[src/rtl/radix5_pkg.sv]
// Shared definitions for the radix-5 butterfly back end.
//   DefaultW  : default bits per real/imag word
//   DefaultNp : complex words per butterfly result frame (a, b, c)
//   cplx_t    : one complex word {re, im}
//   frame_t   : one full parallel result frame
package radix5_pkg;

  localparam int unsigned DefaultW  = 32;
  localparam int unsigned DefaultNp = 3;

  typedef struct packed {
    logic [DefaultW-1:0] re;
    logic [DefaultW-1:0] im;
  } cplx_t;

  typedef cplx_t [DefaultNp-1:0] frame_t;

endpackage

[src/rtl/radix5_frame_fifo.sv]
// Frame FIFO: stores whole parallel frames, one write and one pop per cycle.
//   clk_i, rst_ni : clock, async active-low reset
//   wr_en_i       : store wr_data_i at the write pointer (caller guarantees room)
//   wr_data_i     : frame payload
//   rd_en_i       : retire the frame at the read pointer (caller guarantees non-empty)
//   rd_data_o     : frame at the read pointer
//   cnt_o         : frames held, 0..Depth
module radix5_frame_fifo #(
  parameter int unsigned Width = 192,
  parameter int unsigned Depth = 8
) (
  input  logic                       clk_i,
  input  logic                       rst_ni,
  input  logic                       wr_en_i,
  input  logic [Width-1:0]           wr_data_i,
  input  logic                       rd_en_i,
  output logic [Width-1:0]           rd_data_o,
  output logic [$clog2(Depth+1)-1:0] cnt_o
);

  localparam int unsigned PtrW = $clog2(Depth);
  localparam int unsigned CntW = $clog2(Depth+1);

  logic [Width-1:0] mem_q [Depth];
  logic [PtrW-1:0]  wr_ptr_q, rd_ptr_q;
  logic [CntW-1:0]  cnt_q, cnt_d;

  // Storage carries no reset; nothing reads it while the count is zero.
  always_ff @(posedge clk_i) begin
    if (wr_en_i) mem_q[wr_ptr_q] <= wr_data_i;
  end

  always_comb begin
    cnt_d = cnt_q;
    unique case ({wr_en_i, rd_en_i})
      2'b10:   cnt_d = cnt_q + 1'b1;
      2'b01:   cnt_d = cnt_q - 1'b1;
      default: cnt_d = cnt_q;
    endcase
  end

  // Depth is a power of two, so pointers wrap by natural overflow.
  always_ff @(posedge clk_i or negedge rst_ni) begin
    if (!rst_ni) begin
      wr_ptr_q <= '0;
      rd_ptr_q <= '0;
      cnt_q    <= '0;
    end else begin
      if (wr_en_i) wr_ptr_q <= wr_ptr_q + 1'b1;
      if (rd_en_i) rd_ptr_q <= rd_ptr_q + 1'b1;
      cnt_q <= cnt_d;
    end
  end

  assign rd_data_o = mem_q[rd_ptr_q];
  assign cnt_o     = cnt_q;

endmodule

[src/rtl/radix5_frame_collector.sv]
// Captures parallel radix-5 butterfly result frames and replays them as a serial
// complex stream with valid/ready backpressure. Issue credits bound launches to
// what the frame FIFO can hold.
//   clk, rst_n           : clock, async active-low reset
//   issue_i / credit_o   : upstream launch / launch permitted
//   in_valid, in_re/img  : parallel result frame, word k at [k*W +: W]
//   out_valid/ready      : serial handshake
//   out_re/img, out_idx  : current word and its position in the frame
//   out_last             : final word of the frame
//   ovf_err              : sticky, a frame arrived with no room and was dropped
// Build option RADIX5_COLL_LAT_CHECK_EN adds lat_err: sticky, in_valid did not
// follow a counted launch by exactly LAT cycles.
module radix5_frame_collector
  import radix5_pkg::*;
#(
  parameter int unsigned W     = DefaultW,
  parameter int unsigned NP    = DefaultNp,
  parameter int unsigned DEPTH = 8,
  parameter int unsigned LAT   = 38
) (
  input  logic            clk,
  input  logic            rst_n,
  input  logic            issue_i,
  output logic            credit_o,
  input  logic            in_valid,
  input  logic [NP*W-1:0] in_re,
  input  logic [NP*W-1:0] in_img,
  output logic            out_valid,
  input  logic            out_ready,
  output logic [W-1:0]    out_re,
  output logic [W-1:0]    out_img,
  output logic [2:0]      out_idx,
  output logic            out_last,
  output logic            ovf_err
`ifdef RADIX5_COLL_LAT_CHECK_EN
  ,
  output logic            lat_err
`endif
);

  localparam int unsigned CntW = $clog2(DEPTH+1);

  logic [CntW-1:0]   cred_cnt_q, cred_cnt_d;
  logic [CntW-1:0]   fifo_cnt;
  logic [2:0]        idx_q;
  logic              ovf_err_q;
  logic              launch, pop_word, pop_last, wr_en;
  logic [2*NP*W-1:0] rd_data;

  assign credit_o = (cred_cnt_q < CntW'(DEPTH));
  assign launch   = issue_i && credit_o;
  assign pop_word = out_valid && out_ready;
  assign pop_last = pop_word && (idx_q == 3'(NP-1));
  // A final-word pop frees a slot in the same cycle, so a full FIFO still accepts.
  assign wr_en    = in_valid && ((fifo_cnt < CntW'(DEPTH)) || pop_last);

  always_comb begin
    cred_cnt_d = cred_cnt_q;
    unique case ({launch, pop_last})
      2'b10:   cred_cnt_d = cred_cnt_q + 1'b1;
      2'b01:   cred_cnt_d = cred_cnt_q - 1'b1;
      default: cred_cnt_d = cred_cnt_q;
    endcase
  end

  always_ff @(posedge clk or negedge rst_n) begin
    if (!rst_n) begin
      cred_cnt_q <= '0;
      idx_q      <= '0;
      ovf_err_q  <= 1'b0;
    end else begin
      cred_cnt_q <= cred_cnt_d;
      if (pop_word) idx_q <= pop_last ? 3'd0 : idx_q + 3'd1;
      if (in_valid && !wr_en) ovf_err_q <= 1'b1;
    end
  end

  radix5_frame_fifo #(
    .Width (2*NP*W),
    .Depth (DEPTH)
  ) u_fifo (
    .clk_i     (clk),
    .rst_ni    (rst_n),
    .wr_en_i   (wr_en),
    .wr_data_i ({in_img, in_re}),
    .rd_en_i   (pop_last),
    .rd_data_o (rd_data),
    .cnt_o     (fifo_cnt)
  );

  // Stored layout is {img[NP], re[NP]}.
  assign out_valid = (fifo_cnt != '0);
  assign out_re    = out_valid ? rd_data[int'(idx_q)*W +: W] : '0;
  assign out_img   = out_valid ? rd_data[NP*W + int'(idx_q)*W +: W] : '0;
  assign out_idx   = idx_q;
  assign out_last  = (idx_q == 3'(NP-1));
  assign ovf_err   = ovf_err_q;

`ifdef RADIX5_COLL_LAT_CHECK_EN
  logic [LAT-1:0] launch_sr_q;
  logic           lat_err_q;

  // Bit LAT-1 holds the launch decision from exactly LAT cycles ago.
  always_ff @(posedge clk or negedge rst_n) begin
    if (!rst_n) begin
      launch_sr_q <= '0;
      lat_err_q   <= 1'b0;
    end else begin
      launch_sr_q <= {launch_sr_q[LAT-2:0], launch};
      if (in_valid != launch_sr_q[LAT-1]) lat_err_q <= 1'b1;
    end
  end

  assign lat_err = lat_err_q;
`else
  logic unused_lat;
  assign unused_lat = (LAT != 0);
`endif

endmodule

[config.mk]
export PLATFORM = asap7
export DESIGN_NAME = radix5_frame_collector
export DESIGN_NICKNAME = d
export VERILOG_FILES = /design/src/rtl/radix5_pkg.sv /design/src/rtl/radix5_frame_fifo.sv /design/src/rtl/radix5_frame_collector.sv
export SDC_FILE = /design/constraint.sdc
export NUM_CORES = 2
export LEC_CHECK = 0
export BUFFER_PORTS_ARGS = -buffer_cell BUFx3_ASAP7_75t_R
export CORE_MARGIN = 1
export CORE_UTILIZATION = 60
export CORNER = TC
export DETAILED_ROUTE_END_ITERATION = 7
export PLACE_DENSITY = 0.87
export SLEW_MARGIN = 20
export SYNTH_ARGS = -nofsm -noshare
export SYNTH_HDL_FRONTEND = slang
export SYNTH_SLANG_ARGS = --single-unit
[constraint.sdc]
# times in ps, capacitances in fF
create_clock -name clk -period 370 [get_ports clk]
set_input_delay 18.5 -clock clk [delete_from_list [all_inputs] [get_ports clk]]
set_output_delay 18.5 -clock clk [all_outputs]
set_load 1 [all_outputs]
==> metrics <==
largest cells by area after synthesis DFFHQNx1 43%, AO21x1 16%, NOR2x1 13%; crit end category output pin; Largest stage delay, worst path 65 ps; number of port buffers 267; FFs w/ async S/R, synth 1.16%; largest area contributor in the synthesized netlist DFFHQNx1; GPL Wtd Cong 0.622; Final Critical Period 548 ps; Max-Cap Viols 0; Top-Level Pins 268; Startpoint Class register; post-synthesis xor/xnor area fraction 0.184%; largest net degree at the start of global routing 92; RSZ-0062 raised after global routing yes; Top Metal Used M6; Critical path buffers and inverters 4; count of yosys warnings during synthesis 1; vias in the first global route 71600; largest family of logic cells by synthesized area compound AO/OA/AOI/OAI gates; final number of setup-violating endpoints 1034; clock latency at the later pin of the worst-skew pair 119 ps; critical-path cell list BUFx6f -> BUFx4f -> BUFx12f -> OA211x2 -> OR3x1 -> AND3x1 -> OA21x2 -> AO21x1 -> BUFx3; initial drt markers 2218; global-route wire length before repair 40700 microns; critical path data required time 352 ps; Leak 1150 nW; Total GRT Usage 16.8%; Via density 8.29; worst reg2reg path startpoint out_idx[1]; simple-gate area share of the yosys netlist 23.5%; synthesized area per cell 0.130 sq um; adder-cell share of the synthesized area 0.0391%; die area 1910 sq um; Initial Util 60.3%; total power 0.0264 W; DR vias 80200; CTS clk-pin slew, worst paths 21 ps; most common library cells after synthesis 1894 x AO21x1, 1536 x DFFHQNx1, 1511 x NOR2x1; relative slew slack 35.1%; cell area after synthesis 1040 sq um; antenna cells 0; DRT antenna net count 0; sequential share of the synthesized area 43.6%; area delta synth->final 15.1%; Worst Hold Class input pin to register; Slew Viols, Final 0; Max rail drop VDD 10.3 mV; Critical R2R Capture u_fifo.mem_q[3][136]; share of layout cells above drive strength 1 31.7%; CTS tree done; CP max FO 87; Least-Margin Pin Slew 208 ps; Clock Skews 15.0 ps; post-synthesis compound-gate area fraction 24.9%; failing checks negative setup slack; CTS Buf Count 82; achievable clock frequency 1820 MHz; internal reg-to-reg setup slack -40 ps; DP Wirelength 18300 microns; CTS root buf BUFx8; Post-Route WL 28500 microns; kind of critical path register to output pin; reg2reg path depth 9; M3 Wirelength 13700 microns; Critical Path AT 530 ps; Layout Utilization 69.4%; Die Y-Extent 43.7 microns; Synth cell types 36; Final Cycle Share 148%; Worst Setup EP out_re[22]; Die X 43.7 microns; cell count after synthesis 8028; outcome finished, violations left; CTS sink count 1554; htree depth 3; CTS max path bufs 3; flops & latches, synth 1554; P per Cell Area 22000 nW/um^2; First-pass DRT Iterations 5; top cell type's share of synthesized area 42.9%; most common cell in the netlist AO21x1; Fin. Hold Viols 0; M2 WL 8190 microns; critical path depth 9; row cnt 154; setup slack after layout -178 ps; drt drc 0; final net count 9423; routed len/inst 2.94 microns; Placeable Area 1730 sq um; Worst path slowest cell DFFASRHQNx1; delay-heaviest family, CP compound AO/OA/AOI/OAI gates; Crit. Startpoint u_fifo.rd_ptr_q[0]; GRT overflow 0; ys flop type DFFHQNx1; M4 WL post-DR 5010 microns
kinds of logic (layout without fill, tap and decap cells):
family,count (synthesis),count (layout)
and+or+nand+nor,2791,2791
other,1,18
buffers and inverters,1033,2280
xor gates and xnor gates,12,12
AOI/OAI and AO/OA,2635,2635
DFF,1554,1554
adders and majority gates,2,2
registers in the layout, indices dropped and copies added, names as in the netlist:
register,count
u_fifo.mem_q,1536
cred_cnt_q,4
u_fifo.cnt_o,4
out_idx,3
u_fifo.rd_ptr_q,3
u_fifo.wr_ptr_q,3
ovf_err,1
per-stage QoR:
| stage | cells | area, sq um | setup WS [ps] | TNS [ps] | hold slack (ps) |
|---|---|---|---|---|---|
| after floorplan | 8045 | 1040 | 35.3 | 0 | -2.66 |
| after global placement | 8470 | 1070 | -46.0 | -1912 | 24.4 |
| after detailed placement | 8470 | 1070 | -46.5 | -1961 | 25.0 |
| after CTS | 9633 | 1190 | -158 | -9283 | 0.157 |
| after global routing | 9678 | 1200 | -182 | -21238 | 1.37 |
| final | 9678 | 1200 | -178 | -20978 | 10.3 |
final cells by class:
class	instances	area (sq um)
fill	6944	530
multi-input combinational	5440	510
sequential	1554	455
timing repair buffer	1767	171
clock buffer	135	33.9
inverter	361	16.1
tap	386	11.3
clock inverter	17	2.93
tie	18	0.787
report_power, final:
part           internal [W]  switching, W  total [W]
logic               0.00652       0.00573     0.0123
registers           0.00882       0.00158     0.0104
clock network       0.00193       0.00179    0.00371
worst min-delay path by stage:
stage	from	endpoint	slack (ps)	cells after the start
after floorplan	rst_n	cred_cnt_q[0]	-3	0
after global placement	rst_n	ovf_err	24	1
after detailed placement	rst_n	u_fifo.cnt_o[3]	25	1
after CTS	in_re[43]	u_fifo.mem_q[6][43]	0.2	6
after global routing	in_img[17]	u_fifo.mem_q[1][113]	1	6
final	in_re[93]	u_fifo.mem_q[4][93]	10	6
layout by cell type (no fill, tap or decap), types with 12 or more instances in the layout:
cell type,count
AO21x1,1889
DFFHQNx1,1536
NOR2x1,1500
BUFx2,990
NAND2x1,531
BUFx3,458
INVx1,356
OA211x2,346
AND2x2,338
BUFx6f,195
OR3x1,177
OA21x2,147
AND3x1,129
BUFx16f,88
BUFx12f,65
AO222x2,64
AOI211x1,64
AO33x2,50
BUFx4f,44
AND4x1,34
AOI22x1,32
BUFx10,29
OR4x1,27
DFFASRHQNx1,18
TIEHIx1,18
AO32x1,16
BUFx8,14
AO21x2,13
OAI21x1,12
NAND2x2,12
per-layer routing:
layer	vias up	GRT usage (%)
M7	-	0
M6	0	0
M5	34	5.64
M4	834	6.36
M3	7420	34.2
M2	42600	35.9
M1	29400	-
tightest hold or removal path, stage by stage:
cell and delay, ps:
BUFx2 16, BUFx2 19, BUFx2 19, BUFx3 17
BUFx2 25, AO21x1 24
repair_timing:
| item | CTS | global route |
|---|---|---|
| pin swaps | 61 | 54 |
| cloned | 19 | 28 |
| endpoints found under the hold margin | 1571 | 0 |
| setup endpoints to repair | 89 | 1076 |
| hold buffers | 974 | 0 |
| gates resized for setup | 181 | 136 |
| setup buffers | 18 | 17 |
Note: power is estimated with default switching activity, not from simulation.
